This design was run with a modified .lib file in place of the original IHP SG13G2 PDK's. Gate delays, capacitances and power were changed (see the excerpt below), so these are not the results of the original IHP SG13G2. The PDK's .lef, .gds and wire RC files are unchanged.

**src/rtl/fetch_pkg.sv**
```systemverilog
// Shared types and constants for the instruction fetch controller.
package fetch_pkg;

    localparam int unsigned XLEN = 32;

    typedef enum logic [1:0] {
        StIdle,
        StFetch,
        StHold
    } fetch_state_e;

    // Values loaded into the instruction holding register on reset
    localparam logic [XLEN-1:0] RstInst = '0;
    localparam logic [XLEN-1:0] RstPc   = '0;

endpackage

```
**src/rtl/fetch_ctrl_if.sv**
```systemverilog
// Fetch controller bus: PC register, instruction memory and decode-side signals.
interface fetch_ctrl_if;
    import fetch_pkg::*;

    logic            start_i;
    logic [XLEN-1:0] pc_i;
    logic            stall_o;
    logic            mem_req_o;
    logic [XLEN-1:0] mem_addr_o;
    logic            mem_ack_i;
    logic [XLEN-1:0] mem_rdata_i;
    logic            id_stall_i;
    logic            flush_i;
    logic [XLEN-1:0] inst_o;
    logic [XLEN-1:0] inst_pc_o;
    logic            inst_valid_o;
    logic            timeout_o;

    // Controller side
    modport master (
        input  start_i, pc_i, mem_ack_i, mem_rdata_i, id_stall_i, flush_i,
        output stall_o, mem_req_o, mem_addr_o, inst_o, inst_pc_o, inst_valid_o, timeout_o
    );

    // Environment side (PC register, memory, decode)
    modport slave (
        output start_i, pc_i, mem_ack_i, mem_rdata_i, id_stall_i, flush_i,
        input  stall_o, mem_req_o, mem_addr_o, inst_o, inst_pc_o, inst_valid_o, timeout_o
    );

endinterface

```
**src/rtl/fetch_timer.sv**
```systemverilog
// Fetch-wait watchdog: counts consecutive un-acked FETCH cycles and raises a
// sticky flag once TIMEOUT_CYC is reached. Only built with FETCH_TIMEOUT_EN.
module fetch_timer #(
    parameter int unsigned TIMEOUT_CYC = 16
) (
    input  logic clk,
    input  logic rst,
    input  logic waiting,
    output logic timeout
);

    localparam int unsigned CntW = $clog2(TIMEOUT_CYC + 1);
    localparam logic [CntW-1:0] Limit = CntW'(TIMEOUT_CYC);

    logic [CntW-1:0] cnt_q;
    logic            timeout_q;

    // Count while waiting (saturating at the limit); flag is cleared only by reset
    always_ff @(posedge clk or posedge rst) begin
        if (rst) begin
            cnt_q     <= '0;
            timeout_q <= 1'b0;
        end else if (waiting) begin
            if (cnt_q != Limit) begin
                cnt_q <= cnt_q + 1'b1;
            end
            if (cnt_q + 1'b1 == Limit) begin
                timeout_q <= 1'b1;
            end
        end else begin
            cnt_q <= '0;
        end
    end

    assign timeout = timeout_q;

endmodule

```
**src/rtl/fetch_ctrl.sv**
```systemverilog
// Instruction fetch controller: requests the word at pc_i, stalls the PC
// until the memory acks, and registers the instruction for decode.
// Optional feature macro: FETCH_TIMEOUT_EN (adds the fetch-wait watchdog).
module fetch_ctrl
    import fetch_pkg::*;
#(
    parameter int unsigned TIMEOUT_CYC = 16
) (
    input logic          clk_i,
    input logic          rst_i,
    fetch_ctrl_if.master bus
);

    fetch_state_e    state_q;
    logic [XLEN-1:0] inst_q;
    logic [XLEN-1:0] inst_pc_q;
    logic            inst_valid_q;
    // Set when a flush hits an outstanding request; its ack must be thrown away
    logic            drop_q;

    assign bus.mem_addr_o   = bus.pc_i;
    assign bus.inst_o       = inst_q;
    assign bus.inst_pc_o    = inst_pc_q;
    assign bus.inst_valid_o = inst_valid_q;

    // Request and PC stall; the request is dropped in the same cycle start_i falls
    always_comb begin
        bus.mem_req_o = 1'b0;
        bus.stall_o   = 1'b0;
        case (state_q)
            StFetch: begin
                bus.mem_req_o = bus.start_i;
                bus.stall_o   = ~bus.mem_ack_i;
            end
            StHold: begin
                bus.stall_o = 1'b1;
            end
            default: ;
        endcase
    end

    // Control FSM and instruction register; priority start low > flush > ack > id_stall
    always_ff @(posedge clk_i or posedge rst_i) begin
        if (rst_i) begin
            state_q      <= StIdle;
            inst_q       <= RstInst;
            inst_pc_q    <= RstPc;
            inst_valid_q <= 1'b0;
            drop_q       <= 1'b0;
        end else if (!bus.start_i) begin
            state_q      <= StIdle;
            inst_valid_q <= 1'b0;
            drop_q       <= 1'b0;
        end else begin
            case (state_q)
                StIdle: begin
                    state_q <= StFetch;
                end
                StFetch: begin
                    if (bus.flush_i) begin
                        // An ack in this cycle is the stale one; otherwise drop the next
                        inst_valid_q <= 1'b0;
                        drop_q       <= ~bus.mem_ack_i;
                    end else if (bus.mem_ack_i && drop_q) begin
                        drop_q <= 1'b0;
                        if (!bus.id_stall_i) begin
                            inst_valid_q <= 1'b0;
                        end
                    end else if (bus.mem_ack_i) begin
                        inst_q       <= bus.mem_rdata_i;
                        inst_pc_q    <= bus.pc_i;
                        inst_valid_q <= 1'b1;
                        state_q      <= bus.id_stall_i ? StHold : StFetch;
                    end else if (!bus.id_stall_i) begin
                        inst_valid_q <= 1'b0;
                    end
                end
                StHold: begin
                    // Decode takes the held word this cycle (or it is flushed)
                    if (bus.flush_i || !bus.id_stall_i) begin
                        inst_valid_q <= 1'b0;
                        state_q      <= StFetch;
                    end
                end
                default: begin
                    state_q <= StIdle;
                end
            endcase
        end
    end

`ifdef FETCH_TIMEOUT_EN
    logic waiting;
    assign waiting = (state_q == StFetch) && !bus.mem_ack_i;

    fetch_timer #(
        .TIMEOUT_CYC(TIMEOUT_CYC)
    ) u_timer (
        .clk    (clk_i),
        .rst    (rst_i),
        .waiting(waiting),
        .timeout(bus.timeout_o)
    );
`else
    logic unused_timeout_cfg;
    assign unused_timeout_cfg = ^TIMEOUT_CYC;
    assign bus.timeout_o      = 1'b0;
`endif

endmodule

```
**src/flat_wrapper.sv**
```systemverilog
// flat-port wrapper written by rule: the top's interface ports become plain ports
module fetch_ctrl_flat import fetch_pkg::*;
#(
    parameter int unsigned TIMEOUT_CYC = 16
)
  (clk_i, rst_i, bus_start_i, bus_pc_i, bus_mem_ack_i, bus_mem_rdata_i, bus_id_stall_i, bus_flush_i, bus_stall_o, bus_mem_req_o, bus_mem_addr_o, bus_inst_o, bus_inst_pc_o, bus_inst_valid_o, bus_timeout_o);
  fetch_ctrl_if bus_i ();
  input logic clk_i;
  input logic rst_i;
  input wire logic [$bits(bus_i.start_i)-1:0] bus_start_i;
  input wire logic [$bits(bus_i.pc_i)-1:0] bus_pc_i;
  input wire logic [$bits(bus_i.mem_ack_i)-1:0] bus_mem_ack_i;
  input wire logic [$bits(bus_i.mem_rdata_i)-1:0] bus_mem_rdata_i;
  input wire logic [$bits(bus_i.id_stall_i)-1:0] bus_id_stall_i;
  input wire logic [$bits(bus_i.flush_i)-1:0] bus_flush_i;
  output wire logic [$bits(bus_i.stall_o)-1:0] bus_stall_o;
  output wire logic [$bits(bus_i.mem_req_o)-1:0] bus_mem_req_o;
  output wire logic [$bits(bus_i.mem_addr_o)-1:0] bus_mem_addr_o;
  output wire logic [$bits(bus_i.inst_o)-1:0] bus_inst_o;
  output wire logic [$bits(bus_i.inst_pc_o)-1:0] bus_inst_pc_o;
  output wire logic [$bits(bus_i.inst_valid_o)-1:0] bus_inst_valid_o;
  output wire logic [$bits(bus_i.timeout_o)-1:0] bus_timeout_o;
  assign bus_i.start_i = bus_start_i;
  assign bus_i.pc_i = bus_pc_i;
  assign bus_i.mem_ack_i = bus_mem_ack_i;
  assign bus_i.mem_rdata_i = bus_mem_rdata_i;
  assign bus_i.id_stall_i = bus_id_stall_i;
  assign bus_i.flush_i = bus_flush_i;
  assign bus_stall_o = bus_i.stall_o;
  assign bus_mem_req_o = bus_i.mem_req_o;
  assign bus_mem_addr_o = bus_i.mem_addr_o;
  assign bus_inst_o = bus_i.inst_o;
  assign bus_inst_pc_o = bus_i.inst_pc_o;
  assign bus_inst_valid_o = bus_i.inst_valid_o;
  assign bus_timeout_o = bus_i.timeout_o;
  fetch_ctrl #(.TIMEOUT_CYC(TIMEOUT_CYC)) u_core (.clk_i(clk_i), .rst_i(rst_i), .bus(bus_i));
endmodule
```
**config.mk**
```make
export PLATFORM = ihp-sg13g2
export DESIGN_NAME = fetch_ctrl_flat
export DESIGN_NICKNAME = d
export VERILOG_FILES = /design/src/rtl/fetch_pkg.sv /design/src/rtl/fetch_ctrl_if.sv /design/src/rtl/fetch_timer.sv /design/src/rtl/fetch_ctrl.sv /design/src/flat_wrapper.sv
export SDC_FILE = /design/constraint.sdc
export NUM_CORES = 1
export LEC_CHECK = 0
export ABC_AREA = 1
export BUFFER_PORTS_ARGS = -buffer_cell sg13g2_buf_4
export CORE_ASPECT_RATIO = 0.5
export CORE_MARGIN = 24
export CORE_UTILIZATION = 45
export CTS_BUF_LIST = sg13g2_buf_8
export CTS_CLUSTER_DIAMETER = 40
export DETAILED_ROUTE_END_ITERATION = 8
export LIB_FILES = /design/modified/sg13g2_stdcell_typ_1p20V_25C.lib
export PLACE_DENSITY = 0.8
export SYNTH_ARGS = -nofsm -noshare
export SYNTH_HDL_FRONTEND = slang
export SYNTH_SLANG_ARGS = --single-unit
```
**constraint.sdc**
```tcl
create_clock -name clk_i -period 2.18 [get_ports clk_i]
set_clock_uncertainty 0.2 [all_clocks]
set_input_delay 0.218 -clock clk_i [delete_from_list [all_inputs] [get_ports clk_i]]
set_output_delay 0.218 -clock clk_i [all_outputs]
set_load 0.01 [all_outputs]
```
**ihp-sg13g2_excerpts/config.mk**
```make
# Excerpt of ihp-sg13g2/config.mk
# The design's config.mk overrides what is set with ?=.
export DONT_USE_CELLS += \
sg13g2_lgcp_1 \
sg13g2_sighold \
sg13g2_slgcp_1 \
sg13g2_dfrbp_2
export IO_PLACER_V ?= Metal2
export IO_PLACER_H ?= Metal3
export CORE_MARGIN ?= 17.5
export PLACE_DENSITY ?= 0.65
export MIN_ROUTING_LAYER    ?= Metal2
export MAX_ROUTING_LAYER    ?= Metal5
```
**ihp-sg13g2_excerpts/tech.lef**
```lef
# Excerpt of ihp-sg13g2/lef/sg13g2_tech.lef
LAYER Metal2
  TYPE ROUTING ;
  DIRECTION VERTICAL ;
  PITCH 0.48 ;
  WIDTH 0.20 ;
END Metal2
LAYER Metal3
  TYPE ROUTING ;
  DIRECTION HORIZONTAL ;
  PITCH 0.42 ;
  WIDTH 0.20 ;
END Metal3
LAYER Metal4
  TYPE ROUTING ;
  DIRECTION VERTICAL ;
  PITCH 0.48 ;
  WIDTH 0.20 ;
END Metal4
LAYER Metal5
  TYPE ROUTING ;
  DIRECTION HORIZONTAL ;
  PITCH 0.42 ;
  WIDTH 0.20 ;
END Metal5
# Excerpt of ihp-sg13g2/lef/sg13g2_stdcell.lef
SITE CoreSite
  CLASS CORE ;
  SIZE 0.48 BY 3.78 ;
END CoreSite
```
**ihp-sg13g2_excerpts/setRC.tcl**
```tcl
# Excerpt of ihp-sg13g2/setRC.tcl
# kohm/um and pF/um, for estimates until the routed wires are extracted.
set_layer_rc -layer Metal2 -resistance 2.53519E-03 -capacitance 1.69121E-04
set_layer_rc -layer Metal3 -resistance 1.54329E-03 -capacitance 1.82832E-04
set_layer_rc -layer Metal4 -resistance 6.31424E-04 -capacitance 1.66454E-04
set_layer_rc -layer Metal5 -resistance 6.84051E-04 -capacitance 8.57431E-05
set_wire_rc -signal -resistance 2.07259E-03 -capacitance 1.73072E-04
set_wire_rc -clock -resistance 2.48603E-03 -capacitance 1.44812E-04
```
**ihp-sg13g2_excerpts/modified/cells.lib**
```liberty
/* modified .lib: these are not the original PDK's values */
/* An excerpt, not the whole library; the values are the modified ones that the flow read. It holds,
   for a selection of cell families, the type with the most instances after synthesis (run 1). Some
   cells of the worst setup path after layout (run 1) are included. Some of that path's arcs have
   their delay table, with only the index points near the path's slews and loads. Of an arc's
   conditions, only those that set its delay on the path are kept. Further tables are examples, with
   their first few index points only. Everything else is left out. */
/* /design/modified/sg13g2_stdcell_typ_1p20V_25C.lib (modified) */
library (sg13g2_stdcell_typ_1p20V_25C) {
  delay_model : table_lookup;
  capacitive_load_unit (1,pf);
  leakage_power_unit : "1pW";
  time_unit : "1ns";
  voltage_unit : "1V";
  input_threshold_pct_fall : 50;
  input_threshold_pct_rise : 50;
  nom_voltage : 1.2;
  output_threshold_pct_fall : 50;
  output_threshold_pct_rise : 50;
  slew_lower_threshold_pct_fall : 20;
  slew_lower_threshold_pct_rise : 20;
  slew_upper_threshold_pct_fall : 80;
  slew_upper_threshold_pct_rise : 80;
  power_lut_template (POWER_7x7ds1) {
    variable_1 : input_transition_time;
    variable_2 : total_output_net_capacitance;
  }
  lu_table_template (TIMING_DELAY_7x7ds1) {
    variable_1 : input_net_transition;
    variable_2 : total_output_net_capacitance;
  }
  power_lut_template (passive_POWER_7x1ds1) {
    variable_1 : input_transition_time;
  }
  cell (sg13g2_a21oi_2) {
    area : 14.5152;
    cell_leakage_power : 238.104;
    pin (Y) {
      direction : "output";
      function : "!((A1*A2)+B1)";
      max_capacitance : 0.6;
      timing () {
        related_pin : "B1";
        timing_sense : negative_unate;
        timing_type : combinational;
        when : "(A1 * !A2)";
        cell_rise (TIMING_DELAY_7x7ds1) {
          index_1 ("0.0186, 0.0966");
          index_2 ("0.001, 0.0468");
          values ( \
            "0.0365813, 0.16125", \
            "0.0601094, 0.193315" \
          );
        }
      }
      internal_power () {
        related_pin : "B1";
        rise_power (POWER_7x7ds1) {
          index_1 ("0.0186, 0.0966, 0.174");
          index_2 ("0.001, 0.0468, 0.078");
          values ( \
            "0.00569587, 0.00700623, 0.00689943", \
            "0.00567826, 0.00643945, 0.00637157", \
            "0.00627958, 0.00612547, 0.00631435" \
          );
        }
      }
    }
    pin (A1) {
      direction : "input";
      capacitance : 0.00715004;
    }
    pin (A2) {
      direction : "input";
      capacitance : 0.00747874;
    }
    pin (B1) {
      direction : "input";
      capacitance : 0.00693734;
    }
  }
  cell (sg13g2_and2_1) {
    area : 9.072;
    cell_leakage_power : 132.106;
    pin (X) {
      direction : "output";
      function : "(A*B)";
      max_capacitance : 0.3;
      timing () {
        related_pin : "A";
        timing_sense : positive_unate;
        timing_type : combinational;
        cell_rise (TIMING_DELAY_7x7ds1) {
          index_1 ("0.0966, 0.174");
          index_2 ("0.0234, 0.039, 0.0648");
          values ( \
            "0.168245, 0.211872, 0.283658", \
            "0.190195, 0.234048, 0.305842" \
          );
        }
      }
    }
    pin (A) {
      direction : "input";
      capacitance : 0.00310192;
    }
    pin (B) {
      direction : "input";
      capacitance : 0.00309407;
    }
  }
  cell (sg13g2_buf_1) {
    area : 7.2576;
    cell_leakage_power : 116.936;
    pin (X) {
      direction : "output";
      function : "A";
      max_capacitance : 0.3;
      timing () {
        related_pin : "A";
        timing_sense : positive_unate;
        timing_type : combinational;
        cell_rise (TIMING_DELAY_7x7ds1) {
          index_1 ("0.0186, 0.0966");
          index_2 ("0.0234, 0.039, 0.0648, 0.108");
          values ( \
            "0.0957114, 0.13188, 0.19158, 0.291304", \
            "0.123859, 0.160086, 0.219693, 0.31957" \
          );
        }
      }
    }
    pin (A) {
      direction : "input";
      capacitance : 0.00226339;
    }
  }
  cell (sg13g2_dfrbpq_1) {
    area : 48.9888;
    cell_leakage_power : 924.034;
    pin (Q) {
      direction : "output";
      function : "IQ";
      max_capacitance : 0.3;
      timing () {
        related_pin : "CLK";
        timing_sense : non_unate;
        timing_type : rising_edge;
        cell_rise (TIMING_DELAY_7x7ds1) {
          index_1 ("0.0186, 0.0966");
          index_2 ("0.001, 0.0234, 0.039, 0.0648");
          values ( \
            "0.128176, 0.181676, 0.217195, 0.276128", \
            "0.158984, 0.212956, 0.24857, 0.30721" \
          );
        }
      }
    }
    pin (CLK) {
      direction : "input";
      capacitance : 0.00279738;
      internal_power () {
        rise_power (passive_POWER_7x1ds1) {
          index_1 ("0.0186, 0.0966");
          values ( \
            "0.00961072, 0.00927463" \
          );
        }
      }
    }
    pin (D) {
      direction : "input";
      capacitance : 0.00143382;
    }
    pin (RESET_B) {
      direction : "input";
      capacitance : 0.00513753;
    }
    ff (IQ,IQN) {
      clear : "RESET_B'";
      clocked_on : "CLK";
      next_state : "D";
    }
  }
  cell (sg13g2_inv_1) {
    area : 5.4432;
    cell_leakage_power : 103.955;
    pin (Y) {
      direction : "output";
      function : "!(A)";
      max_capacitance : 0.3;
    }
    pin (A) {
      direction : "input";
      capacitance : 0.00289612;
    }
  }
  cell (sg13g2_inv_8) {
    area : 18.144;
    pin (Y) {
      direction : "output";
      function : "!(A)";
      max_capacitance : 2.4;
      timing () {
        related_pin : "A";
        timing_sense : negative_unate;
        timing_type : combinational;
        cell_fall (TIMING_DELAY_7x7ds1) {
          index_1 ("0.0966, 0.174");
          index_2 ("0.001, 0.1872, 0.312");
          values ( \
            "0.0413428, 0.156788, 0.207372", \
            "0.0514972, 0.201937, 0.261417" \
          );
        }
      }
    }
    pin (A) {
      direction : "input";
      capacitance : 0.0226752;
    }
  }
  cell (sg13g2_nand2_1) {
    area : 7.2576;
    cell_leakage_power : 134.055;
    pin (Y) {
      direction : "output";
      function : "!(A*B)";
      max_capacitance : 0.3;
      timing () {
        related_pin : "A";
        timing_sense : negative_unate;
        timing_type : combinational;
        cell_rise (TIMING_DELAY_7x7ds1) {
          index_1 ("0.0186, 0.0966");
          index_2 ("0.001, 0.0234");
          values ( \
            "0.0336226, 0.128553", \
            "0.0646843, 0.191679" \
          );
        }
      }
    }
    pin (A) {
      direction : "input";
      capacitance : 0.00279935;
    }
    pin (B) {
      direction : "input";
      capacitance : 0.00288878;
    }
  }
  cell (sg13g2_nor2_2) {
    area : 10.8864;
    cell_leakage_power : 233.864;
    pin (Y) {
      direction : "output";
      function : "!(A+B)";
      max_capacitance : 0.3;
      internal_power () {
        related_pin : "B";
        rise_power (POWER_7x7ds1) {
          index_1 ("0.0186, 0.0966, 0.174");
          index_2 ("0.001, 0.0234");
          values ( \
            "0.00405044, 0.00482084", \
            "0.00400442, 0.00427876", \
            "0.00431604, 0.00421502" \
          );
        }
      }
    }
    pin (A) {
      direction : "input";
      capacitance : 0.00626759;
    }
    pin (B) {
      direction : "input";
      capacitance : 0.00605267;
    }
  }
  cell (sg13g2_nor3_2) {
    area : 16.3296;
    pin (Y) {
      direction : "output";
      function : "!(A+B+C)";
      max_capacitance : 0.6;
      timing () {
        related_pin : "B";
        timing_sense : negative_unate;
        timing_type : combinational;
        cell_rise (TIMING_DELAY_7x7ds1) {
          index_1 ("0.0186, 0.0966");
          index_2 ("0.001, 0.0468");
          values ( \
            "0.0750491, 0.312498", \
            "0.103523, 0.346246" \
          );
        }
      }
    }
    pin (A) {
      direction : "input";
      capacitance : 0.00622047;
    }
    pin (B) {
      direction : "input";
      capacitance : 0.00621194;
    }
    pin (C) {
      direction : "input";
      capacitance : 0.0060176;
    }
  }
  cell (sg13g2_tielo) {
    area : 7.2576;
    cell_leakage_power : 108.176;
    pin (L_LO) {
      direction : "output";
      function : "0";
    }
  }
}
```
Results with the modified .lib:
# Word level (Yosys, flattened, before mapping)
# Cells that the tools add are included.
dict set report word_totals {
  reg_bits 68
  word_cells 45
  ram_bits 0
  n_memories 0
  latch_bits 0
  mem_bits_ro 0
}
dict set report classes {
  n_reduce_logical 8
  bitwise 3
  shifts 0
  addsub 0
  n_eq_ne 9
  mux 20
  n_mul 0
  n_lt_le_gt_ge 0
  n_div 0
}
# op count
set ops {}
lappend ops {{$mux 2} 6}
lappend ops {{$mux 1} 11}
lappend ops {{$ne 3x3->1 const B} 3}
lappend ops {{$ne 3x1->1 const B} 2}
lappend ops {{$pmux 2 s3} 1}
lappend ops {{$reduce_and 5->1} 1}
lappend ops {{$pmux 1 s2} 2}
lappend ops {{$reduce_and 2->1} 2}
lappend ops {{$reduce_and 4->1} 1}
lappend ops {{$ne 3x2->1 const B} 1}
lappend ops {{$not 1->1} 3}
lappend ops {{$eq 2x1->1 const B} 1}
lappend ops {{$eq 2x2->1 const B} 1}
lappend ops {{$logic_not 2->1} 1}
lappend ops {{$ne 2x1->1 const B} 1}
lappend ops {{$logic_and 1x1->1} 1}
lappend ops {{$logic_not 1->1} 1}
lappend ops {{$logic_or 1x1->1} 1}

# Logic depth before layout (Yosys ltp)
# Gate-level depths: netlist (run 1).
dict set report logic_depth {
  ltp_word 6
  depth_mapped 8
  depth_no_buf 7
}

# Worst setup path before layout (run 1)
# OpenSTA, ideal clock, no wires.
dict set report synth_path {
  kind {flip-flop to flip-flop}
  start {reg u_core.state_q[0]}
  end {reg u_core.inst_q[0] (netlist: u_core.bus.inst_o[0])}
  setup_ns 0.098
  t_required_ns 1.882
  setup_slack_ns 1.072
  arrival_time_ns 0.810
  path_stages_with_launch 9
  path_cell_list {dfrbpq_1 inv_8 nor3_2 and2_1 buf_8 buf_16 buf_16 nor2_2 a21oi_2}
}
dict set report synth_via {
  elab_chain_len 2
}
# item line
set synth_lines {}
lappend synth_lines {{start: declaration} fetch_ctrl.sv:14} ;# fetch_state_e state_q;
lappend synth_lines {{start signal: assignment} fetch_ctrl.sv:45} ;# state_q <= StIdle;
lappend synth_lines {{start signal: assignment} fetch_ctrl.sv:51} ;# state_q <= StIdle;
lappend synth_lines {{start signal: assignment} fetch_ctrl.sv:57} ;# state_q <= StFetch;
lappend synth_lines {{$eq 2x1->1} fetch_ctrl.sv:55} ;# case (state_q)
lappend synth_lines {{$reduce_and 5->1 (no source line)} n/a}
lappend synth_lines {{end signal: assignment} fetch_ctrl.sv:46} ;# inst_q <= RstInst;
lappend synth_lines {{end signal: assignment} fetch_ctrl.sv:70} ;# inst_q <= bus.mem_rdata_i;
lappend synth_lines {{end: declaration} fetch_ctrl.sv:15} ;# logic [XLEN-1:0] inst_q;
# Every way passes these cells.
# A chain may end at the register's enable or synchronous reset.

# Worst setup path in the final report (run 1)
dict set report layout_path {
  start {reg u_core.state_q[0]}
  end {reg u_core.inst_q[4] (netlist: u_core.bus.inst_o[4])}
}
# The elaborated chain is that of the path after synthesis.

# Use of the excerpt's cells after synthesis (run 1)
# cell_type count total_area_um2
set synth_cell_usage {}
lappend synth_cell_usage {inv_1 73 397.4}
lappend synth_cell_usage {dfrbpq_1 68 3331.2}
lappend synth_cell_usage {a21oi_2 50 725.8}
lappend synth_cell_usage {nor2_2 50 544.3}
lappend synth_cell_usage {buf_1 33 239.5}
lappend synth_cell_usage {nor3_2 2 32.7}
lappend synth_cell_usage {nand2_1 2 14.5}
lappend synth_cell_usage {inv_8 1 18.1}
lappend synth_cell_usage {and2_1 1 9.1}
lappend synth_cell_usage {tielo 1 7.3}
lappend synth_cell_usage {{other types (10)} 66 909.0}
lappend synth_cell_usage {{all cells} 347 6228.8}

# Slew, load and delay along the final worst setup path (run 1)
# With extracted wires. A load is pins plus wire; the timer also models wire resistance, so a delay can differ from the table's value at that load.
dict set report layout_path_start {
  kind {flip-flop to flip-flop}
  launch_clock_arrival_ns 0.1788
}
# cell_type pins edges input_wire_delay_ns input_slew_ns fanout output_load_pF cell_delay_ns
set layout_path_arcs {}
lappend layout_path_arcs {dfrbpq_1 {CLK to Q} {rise to rise} 0.0000 0.0219 2 0.0290 0.1956}
lappend layout_path_arcs {inv_8 {A to Y} {rise to fall} 0.0001 0.1009 4 0.0205 0.0541}
lappend layout_path_arcs {nor3_2 {B to Y} {fall to rise} 0.0001 0.0358 3 0.0134 0.1458}
lappend layout_path_arcs {and2_1 {A to X} {rise to rise} 0.0000 0.1344 8 0.0374 0.2178}
lappend layout_path_arcs {buf_8 {A to X} {rise to rise} 0.0009 0.1592 7 0.0382 0.1066}
lappend layout_path_arcs {buf_2 {A to X} {rise to rise} 0.0009 0.0311 8 0.0462 0.1086}
lappend layout_path_arcs {buf_1 {A to X} {rise to rise} 0.0010 0.0846 8 0.0624 0.2094}
lappend layout_path_arcs {nor2_2 {B to Y} {rise to fall} 0.0002 0.2141 1 0.0090 0.0891}
lappend layout_path_arcs {a21oi_2 {B1 to Y} {fall to rise} 0.0001 0.0620 1 0.0021 0.0527}
dict set report layout_path_end {
  arrival_time_ns 1.3616
  t_required_ns 2.0601
  setup_slack_ns 0.6985
}

Results with the modified .lib:
==> impl_metrics.toml, run 1 <==
[run_status]
run_status = "complete, but fails checks"
violated_checks = "fanout limit"

[timing]
fin_setup_tns_ps = 0
timing.max_slew.rel_slack_pct = 91.5
final_min_period_over_clock_period_pct = 68.0
max_slew.worst_pin.slew_ps = 214
fin_hold_ws_ps = 8.96
fanout_violations = 1
final_max_slew_viol_count = 0
setup-violations-final = 0
report.final.hold_viol_count = 0
period_needed_ps = 1480
fmax_mhz = 675
rsz0062_at_grt = "false"

[global_route]
grt_remaining_overflow = 0
use_metal3_pct = 8.91
grtUsagemetal4_pct = 0
antenna_found_initial = 0
grt.busiest_layer = "Metal2"
grt_start_max_net_pins = 17
track_usage_pct = 7.14
first_pass_grt_wire_length_mm = 22.2
gr-usage-metal2_pct = 21.0
grt_pass1_vias = 2957

[die]
placeableCoreArea_sq_um = 13200
die_h_microns = 131
floorplan.die_area_sq_um = 28100
io_pins = 170
well_tap_count = 0
placementRows = 21
floorplan.initialDensity_pct = 47.2
die_width_microns = 214

[flow_run]
drv.max_cap_violation_count = 0

[detailed_routing]
drt-initial-drc-count = 133
vias = 2716
detail_route.first_pass.iterations = 4
wirelength_metal2_mm = 9.94
antenna_left = 0
metal3_wirelength_mm = 4.75
wl_per_cell_microns = 26.7
detailroute.wirelength.metal4_microns = 118
drt_wl_total_mm = 14.8
detail_route.drc_violations = 0
route.detailed.vias_per_inst = 4.90

[logic_synthesis]
yosysUniqueCellTypes = 20
number_of_register_bits_inferred_by_synthesis = 68
yosysSeqAreaShare_pct = 53.5
synth-compound-area-share_pct = 15.2
mappedNetlistArea_sq_um = 6230
synth_comb_area_leader = "buffers and inverters"
yosysWarningCount = 1
synthSimpleGateAreaFrac_pct = 12.6
netlist_instances = 347
postSynthAreaPerCell_sq_um = 18.0
synthesized_area_fraction_occupied_by_xor_and_xnor_cells_pct = 0
synth_nets = 417
post_synth_mux_area_share_pct = 0

[layout]
mostFrequentLayoutCell = "sg13g2_buf_4"
final.fill_count = 624
register_area_sq_um = 3330
layout_common_cells = "168 x sg13g2_buf_4, 85 x sg13g2_inv_1, 68 x sg13g2_dfrbpq_1"
drive_gt1_share_pct = 53.2
antennaDiodeCount = 0
layoutNonFillerInstCount = 554
syn2layout_area_growth_pct = 45.6
finalNetCount = 614
postLayoutCoreUtil_pct = 68.8
multiInputGateArea_sq_um = 1730

[setup_path]
critical_path.max_fanout = 8
start_kind = "flop"
cp_slowest_cell = "sg13g2_and2_1"
critical_path.cell_chain = "inv_8 > nor3_2 > and2_1 > buf_8 > buf_2 > buf_1 > nor2_2 > a21oi_2"
criticalPathCategory = "flop to flop"
worstRegToRegCells = 8
slowest_stage_delay_cp_ps = 220
worst_setup_path_end_kind = "flop"
worst_case_register_to_register_setup_slack_ps = 700
regToRegStartpoint = "u_core.state_q[0]"
timing.critical_path.required_ps = 2060
r2r-end = "u_core.bus.inst_o[4]"
worst-endpoint-arrival_ps = 1360

[placement]
place_inst = 501
portBuffers = 168
place.gp.congestion = 0.507
dp.final_hpwl_mm = 12.1

[hold_path]
timing.hold.worst_path_depth = 3
worstHoldStart = "bus_pc_i[7]"
holdPathEnd = "u_core.bus.inst_pc_o[7]"
hold_path.class = "input port to flop"

[clocking]
cts_tree = "built"
clock_buffers_created_by_tritoncts = 17
worst_setup_hold_path_clk_slew_ps = 20
max-clock-path-buffers = 2
cts_repair_resize_count = 0
number_of_clock_sinks_seen_by_cts = 68
clock_tree.root_cell = "sg13g2_buf_8"
cts_htree_levels = 4
worst_skew_pair.late_latency_ps = 180

[power]
power.ir.vdd_worst_uv = 6390
leakage_nw = 558
power_density_nw_per_um2 = 451
post-layout-total-power_mw = 4.09
## what timing repair did
item                      4_1_cts  5_1_grt
setup buffers                   0        0
hold buffers                   17        7
hold endpoints to repair       17        7
## worst max-delay path: cells and delay by family, from the launching register on
family,cells,cell delay (ps)
simple gates,3,460
buf+inv,4,480
flops,1,200
compound gates,1,50
## worst max-delay path by stage
| stage | from | endpoint | slack [ps] | cells after the start |
|---|---|---|---|---|
| 2_1_floorplan | rst_i | u_core.bus.inst_o[0] | 60 | 1 |
| 3_3_place_gp | bus_mem_ack_i | u_core.bus.inst_o[10] | 660 | 9 |
| 3_5_place_dp | bus_mem_ack_i | u_core.bus.inst_o[5] | 590 | 9 |
| 4_1_cts | u_core.state_q[0] | u_core.bus.inst_o[4] | 680 | 8 |
| 5_1_grt | u_core.state_q[0] | u_core.bus.inst_o[10] | 580 | 8 |
| 6_report | u_core.state_q[0] | u_core.bus.inst_o[4] | 700 | 8 |
## sequential cells by signal, indices dropped and copies added, names as in the netlist
signal,count
u_core.bus.inst_pc_o,32
u_core.drop_q,1
u_core.bus.inst_valid_o,1
u_core.bus.inst_o,32
u_core.state_q,2
## metal layers
| metal | up-vias | share of wire [%] |
|---|---|---|
| Metal1 | 1482 | - |
| Metal2 | 1201 | 67 |
| Metal3 | 33 | 32 |
| Metal4 | 0 | 0.80 |
| Metal5 | - | 0 |
## report_power, final
part	switching, mW	internal [mW]
Clock	0.351	0.513
Combinational	0.483	0.633
Sequential	0.195	1.92
Total	1.03	3.06
## kinds of logic after synthesis
| kind of cell | after synthesis |
|---|---|
| AOI/OAI and AO/OA | 74 |
| buffers and inverters | 124 |
| DFF | 68 |
| other | 1 |
| and+or+nand+nor | 80 |
## synth_stat cells
library cell     instances  share of area, %
sg13g2_nor2b_1           1              0.15
sg13g2_nor3_2            2              0.52
sg13g2_inv_4             1              0.17
sg13g2_a21oi_2          50                12
sg13g2_a22oi_1           1              0.17
sg13g2_buf_16            6               4.4
sg13g2_nor2_1           22               2.6
sg13g2_buf_8             9               3.4
sg13g2_nand2_1           2              0.23
sg13g2_a21oi_1          23               3.3
sg13g2_inv_8             1              0.29
sg13g2_tielo             1              0.12
sg13g2_inv_2             1              0.12
sg13g2_buf_1            33               3.8
sg13g2_nor3_1            1              0.15
sg13g2_dfrbpq_1         68                53
sg13g2_nor2_2           50               8.7
sg13g2_nand3_1           1              0.15
sg13g2_inv_1            73               6.4
sg13g2_and2_1            1              0.15
## metrics by stage
stage,instance area (sq um),worst slack (ps)
floorplan,6230,61.4
global placement,8210,658
detailed placement,8210,593
CTS,8960,680
global route,9070,578
finish,9070,698
## final cells by class
type / count / area share, %
clock buffers: 17 / 4.42
clock inverters: 12 / 0.720
inverters: 76 / 4.78
multi-input cells: 154 / 19.1
flip-flops and latches: 68 / 36.7
tie cells: 1 / 0.0800
repair buffers: 226 / 34.2
Power figures use the tool's default switching activity.
==> inputs of run 2 (changes only) <==
- clock period: 2.18 -> 1.3 ns (I/O delays scaled with it)
Results with the modified .lib:
==> run 2 against run 1 <==
The run still ends with fanout limit unresolved; combinational power grew 84%; die area is the same; sequential power grew 69%; critical path depth is the same; clock power grew 72%; power grew 74%; setup slack lost 630 ps; critical endpoint is now u_core.bus.inst_pc_o[13]; largest cell class is now non-clock buffers.
==> impl_metrics.toml, run 2 (synthesis gave the netlist of run 1 again) <==
[run_status]
run_status = "complete, but fails checks"
violated_checks = "fanout limit"

[detailed_routing]
drt-initial-drc-count = 186
drt_wl_total_mm = 18.1
detail_route.first_pass.iterations = 4
antenna_left = 0
detail_route.drc_violations = 0
wl_per_cell_microns = 30.0
route.detailed.vias_per_inst = 5.14
vias = 3093

[global_route]
grt_pass1_vias = 3311
first_pass_grt_wire_length_mm = 26.6
grt_start_max_net_pins = 17
track_usage_pct = 8.66
grt_remaining_overflow = 0
antenna_found_initial = 0

[placement]
place.gp.congestion = 0.505
dp.final_hpwl_mm = 12.2
place_inst = 505
portBuffers = 168

[hold_path]
timing.hold.worst_path_depth = 5
hold_path.class = "input port to flop"
holdPathEnd = "u_core.state_q[0]"
worstHoldStart = "bus_start_i"

[die]
floorplan.initialDensity_pct = 47.2
io_pins = 170
floorplan.die_area_sq_um = 28100
placeableCoreArea_sq_um = 13200
die_width_microns = 214
well_tap_count = 0
die_h_microns = 131
placementRows = 21

[layout]
mostFrequentLayoutCell = "sg13g2_buf_4"
antennaDiodeCount = 0
layoutNonFillerInstCount = 602
syn2layout_area_growth_pct = 60.2
register_area_sq_um = 3330
layout_common_cells = "174 x sg13g2_buf_4, 84 x sg13g2_inv_1, 68 x sg13g2_dlygate4sd3_1"
finalNetCount = 662
final.fill_count = 502
multiInputGateArea_sq_um = 1730
drive_gt1_share_pct = 52.5

[setup_path]
worst_setup_path_end_kind = "flop"
worstRegToRegCells = 8
start_kind = "flop"
criticalPathCategory = "flop to flop"
timing.critical_path.required_ps = 1170
worst_case_register_to_register_setup_slack_ps = 70
critical_path.max_fanout = 8
worst-endpoint-arrival_ps = 1110
regToRegStartpoint = "u_core.state_q[0]"
r2r-end = "u_core.bus.inst_pc_o[13]"

[timing]
fanout_violations = 1
timing.max_slew.rel_slack_pct = 91.1
rsz0062_at_grt = "false"
fmax_mhz = 810
fin_setup_tns_ps = 0
setup-violations-final = 0
period_needed_ps = 1230
final_min_period_over_clock_period_pct = 95.0
report.final.hold_viol_count = 0
max_slew.worst_pin.slew_ps = 224
final_max_slew_viol_count = 0

[power]
power_frac_comb_pct = 29.0
switching_power_mw = 1.88
power.ir.vdd_worst_uv = 10600
cellInternalPower_mw = 5.22
power_share_of_the_sequential_group_pct = 50.0
power_density_nw_per_um2 = 712
switching_part_of_the_total_pct = 26.5
pwr-share-clk_pct = 21.0
leakage_nw = 495

[clocking]
cts_htree_levels = 4
clock_buffers_created_by_tritoncts = 17
number_of_clock_sinks_seen_by_cts = 68
max-clock-path-buffers = 2
worst_skew_pair.late_latency_ps = 180
cts_tree = "built"
clock_tree.root_cell = "sg13g2_buf_8"
worst_setup_hold_path_clk_slew_ps = 20
cts_setup_buffers = 0

[flow_run]
drv.max_cap_violation_count = 0
[run 2: changes by cell type in the layout (fill, tap and decap cells not counted), sizes merged]
| cell | delta |
|---|---|
| dlygate4sd3 | +44 |
| buf | +4 |
[run 2: worst max-delay path by stage]
| stage | start | end | slack (ps) | cells after the start |
|---|---|---|---|---|
| finish | u_core.state_q[0] | u_core.bus.inst_pc_o[13] | 70 | 8 |
| floorplan | rst_i | u_core.bus.inst_o[0] | 20 | 1 |
| global placement | u_core.state_q[0] | u_core.bus.inst_pc_o[20] | 100 | 7 |
| detailed placement | bus_mem_ack_i | u_core.bus.inst_pc_o[23] | 70 | 8 |
| CTS | u_core.state_q[0] | u_core.bus.inst_pc_o[13] | 20 | 8 |
| global route | u_core.state_q[0] | u_core.bus.inst_pc_o[13] | 0.7 | 8 |
[run 2: cell type report]
| type | instances | area share [%] |
|---|---|---|
| clock buffer | 17 | 4.02 |
| clock inverter | 12 | 0.655 |
| inverter | 76 | 4.36 |
| multi-input combinational | 154 | 17.4 |
| sequential | 68 | 33.4 |
| tie | 1 | 0.0727 |
| timing repair buffer | 274 | 40.1 |
[run 2: repair_timing]
item,in CTS,in global routing
setup endpoints to repair,0,15
hold endpoints to repair,66,0
hold buffers,68,0
resized for setup,0,3
[run 2: stage by stage]
stage / hold slack (ps) / area [sq um] / total power, mW / util, % / setup slack, ps
floorplan: 31.9 / 6230 / 4.32 / - / 24.7
global placement: 68.8 / 8390 / 5.38 / 63.7 / 104
detailed placement: 72.1 / 8390 / 5.43 / 63.7 / 65.1
CTS: 30.2 / 9970 / 7.04 / 75.6 / 18.7
global route: 42.2 / 9980 / 7.43 / 75.7 / 0.657
finish: 42.6 / 9980 / 7.11 / 75.7 / 65.0
[run 2: per-layer routing]
layer | part of all wire, % | track usage [%] | wire length (microns)
Metal2 | 65 | 26.0 | 11800
Metal4 | 3.7 | 0.359 | 676
Metal3 | 31 | 10.1 | 5640
Metal5 | 0 | 0 | 0
[run 2: power groups by stage]
stage	sequential [mW]	clock, mW	combinational [mW]
2_1_floorplan	3.62	0	0.702
6_report	3.56	1.49	2.06
3_5_place_dp	3.54	0	1.89
4_1_cts	3.53	1.49	2.02
3_3_place_gp	3.53	0	1.84
5_1_grt	3.61	1.60	2.22
[run 2: critical path: stages, from the launching register on]
cell and delay, ps:
sg13g2_dfrbpq_2 170, sg13g2_inv_8 40, sg13g2_nor3_2 120, sg13g2_and2_2 160, sg13g2_buf_8 80, sg13g2_buf_4 100
sg13g2_buf_1 100, sg13g2_nor2_1 80, sg13g2_a21oi_1 80
==> inputs of run 3 (changes only) <==
- SYNTH_HIERARCHICAL: not set -> 1
Results with the modified .lib:
==> run 3 against run 2 <==
The flow still finishes with violations (fanout limit); design area increased by 1.2%; synthesized area increased by 0.84%; synthesized cell count decreased by 0.58%; first-iteration DRC count decreased by 2.7%; worst hold slack got worse by 42 ps; routed wire length decreased by 6.4%; core utilization increased by 0.45 points; sequential power increased by 5%; register-to-register slack about the same; critical path depth increased by 1; power increased by 5.4%; clock-buffer cell count unchanged.
==> impl_metrics.toml, run 3 <==
[placement]
detailed_place.area_sq_um = 8490
place_inst = 505
dp_worst_setup_slack_ps = 58.6
place.gp.congestion = 0.530
dp.final_hpwl_mm = 12.3
portBuffers = 168

[logic_synthesis]
synth_nets = 415
synth_top_cell_by_area = "sg13g2_dfrbpq_1"
postSynth.topFlopCell = "sg13g2_dfrbpq_1"
yosysSeqAreaShare_pct = 53.0
postSynthAreaPerCell_sq_um = 18.2
synth_top_area_share_pct = 53.0
netlist_instances = 345
yosysWarningCount = 4
mappedNetlistArea_sq_um = 6280
number_of_register_bits_inferred_by_synthesis = 68
post_synth_most_frequent_cells = "70 x sg13g2_inv_1, 68 x sg13g2_dfrbpq_1, 56 x sg13g2_a21oi_2, 56 x sg13g2_nor2_2, 33 x sg13g2_buf_1"
yosysUniqueCellTypes = 19
yosysMostFrequentCell = "sg13g2_inv_1"
synth_area_leaders = "sg13g2_dfrbpq_1 53%, sg13g2_a21oi_2 13%, sg13g2_nor2_2 9.7%, sg13g2_inv_1 6.1%, sg13g2_buf_16 5.1%"

[timing]
final_min_period_over_clock_period_pct = 99.3
final_max_slew_viol_count = 0
report.final.hold_viol_count = 0
fin_setup_tns_ps = 0
timing.max_slew.rel_slack_pct = 92.1
fanout_violations = 1
fmax_mhz = 775
period_needed_ps = 1290
rsz0062_at_grt = "true"
finalWorstSetupSlack_ps = 9.58
max_slew.worst_pin.slew_ps = 197
fin_hold_ws_ps = 0.475
setup-violations-final = 0

[power]
post-layout-total-power_mw = 7.49
power_density_nw_per_um2 = 742
leakage_nw = 498
power.ir.vdd_worst_uv = 11800

[setup_path]
start_kind = "input port"
worst_setup_path_end_kind = "flop"
critical_path.cell_chain = "dlygate4sd3_1 > buf_4 > inv_8 > nor3_2 > and2_2 > buf_2 > buf_4 > nor2_1 > a21oi_1"
cp_slowest_cell = "sg13g2_dlygate4sd3_1"
critical-path-top-cell-by-count = "sg13g2_buf_4"
timing.critical_path.required_ps = 1180
slowest_stage_delay_cp_ps = 290
worst-endpoint-arrival_ps = 1170
criticalPathCategory = "input port to flop"
critical_path.max_fanout = 8

[global_route]
grt_pass1_vias = 3258
first_pass_grt_wire_length_mm = 25.0
grt_remaining_overflow = 0
grt_start_max_net_pins = 17
antenna_found_initial = 0
track_usage_pct = 8.05

[die]
floorplan.initialDensity_pct = 47.4
floorplan.die_area_sq_um = 28300
die_h_microns = 132
well_tap_count = 0
placementRows = 21
io_pins = 170
die_width_microns = 215
placeableCoreArea_sq_um = 13300

[layout]
syn2layout_area_growth_pct = 60.7
layout_common_cells = "175 x sg13g2_buf_4, 81 x sg13g2_inv_1, 68 x sg13g2_dlygate4sd3_1, 68 x sg13g2_dfrbpq_1"
antennaDiodeCount = 0
finalNetCount = 663
postLayoutCoreUtil_pct = 76.1
drive_gt1_share_pct = 54.4
mostFrequentLayoutCell = "sg13g2_buf_4"
layoutNonFillerInstCount = 603
post-route-cell-area_sq_um = 10100

[clocking]
cts_tree = "built"
number_of_clock_sinks_seen_by_cts = 68
clock_tree.root_cell = "sg13g2_buf_8"
worst_setup_hold_path_clk_slew_ps = 20
worst_skew_pair.late_latency_ps = 180
max-clock-path-buffers = 2
clock_buffers_created_by_tritoncts = 17
cts_htree_levels = 4

[detailed_routing]
wl_per_cell_microns = 28.1
vias = 3033
detail_route.first_pass.iterations = 4
antenna_left = 0
route.detailed.vias_per_inst = 5.03
detail_route.drc_violations = 0
drt_wl_total_mm = 16.9
drt-initial-drc-count = 181

[hold_path]
hold_path.class = "input port to async pin"

[run_status]
run_status = "complete, but fails checks"
violated_checks = "fanout limit"

[flow_run]
drv.max_cap_violation_count = 0
[run 3: cell count changes in the layout (fill, tap and decap cells not counted), sizes merged]
cell   delta
buf       +2
inv       -3
nand2     +1
nor2      +1
[run 3: cell type report]
class                      instances  area (sq um)
timing repair buffer             276          4070
sequential                        68          3330
fill                             500          3160
multi-input combinational        156          1800
inverter                          73           426
clock buffer                      17           401
clock inverter                    12          65.3
tie                                1          7.26
[run 3: final timing paths]
path                                                 end               startpoint  depth (start not counted)  slack [ps]
min in group clk_i                     u_core/state_q[1]              bus_flush_i                          4          40
worst max-delay path               u_core/bus.inst_o[11]              bus_start_i                          9          10
worst max register to register     u_core/bus.inst_o[11]        u_core/state_q[0]                          7          80
worst min register to register   u_core/bus.inst_pc_o[6]  u_core/bus.inst_pc_o[6]                          2          80
max in group asynchronous          u_core/bus.inst_o[22]                    rst_i                          4         550
worst min-delay path            u_core/bus.inst_pc_o[19]                    rst_i                          2         0.5
[run 3: what timing repair did]
action                     4_1_cts  5_1_grt
setup endpoints to repair        0       41
setup buffers                    0        1
hold endpoints to repair        66        0
hold buffers                    68        0
resized for setup                0        6
[run 3: metal layers]
metal   up-vias  GRT usage, %  wire length, microns  share of wire [%]
Metal5        -             0                     0                  0
Metal4        0         0.187                   347                2.0
Metal3       56          9.65                  5460                 32
Metal2     1397          24.0                 11100                 66
Metal1     1580             -                     -                  -
[run 3: kinds of logic (layout without fill, tap and decap cells)]
kind of cell | Yosys count | after routing | synth area share [%]
simple gates | 82 | 82 | 13.0
buf+inv | 120 | 378 | 18.3
other cells | 1 | 1 | 0.116
compound gates | 74 | 74 | 15.6
flops | 68 | 68 | 53.0
[run 3: worst max-delay path, delay by kind of cell]
| kind | cells | cell delay, ps |
|---|---|---|
| buffers and inverters | 5 | 620 |
| AOI/OAI and AO/OA | 1 | 70 |
| and+or+nand+nor | 3 | 350 |
[run 3: where the power goes]
part           switching [mW]  internal (mW)
sequential              0.390           3.34
combinational           0.984           1.29
clock                   0.619          0.862
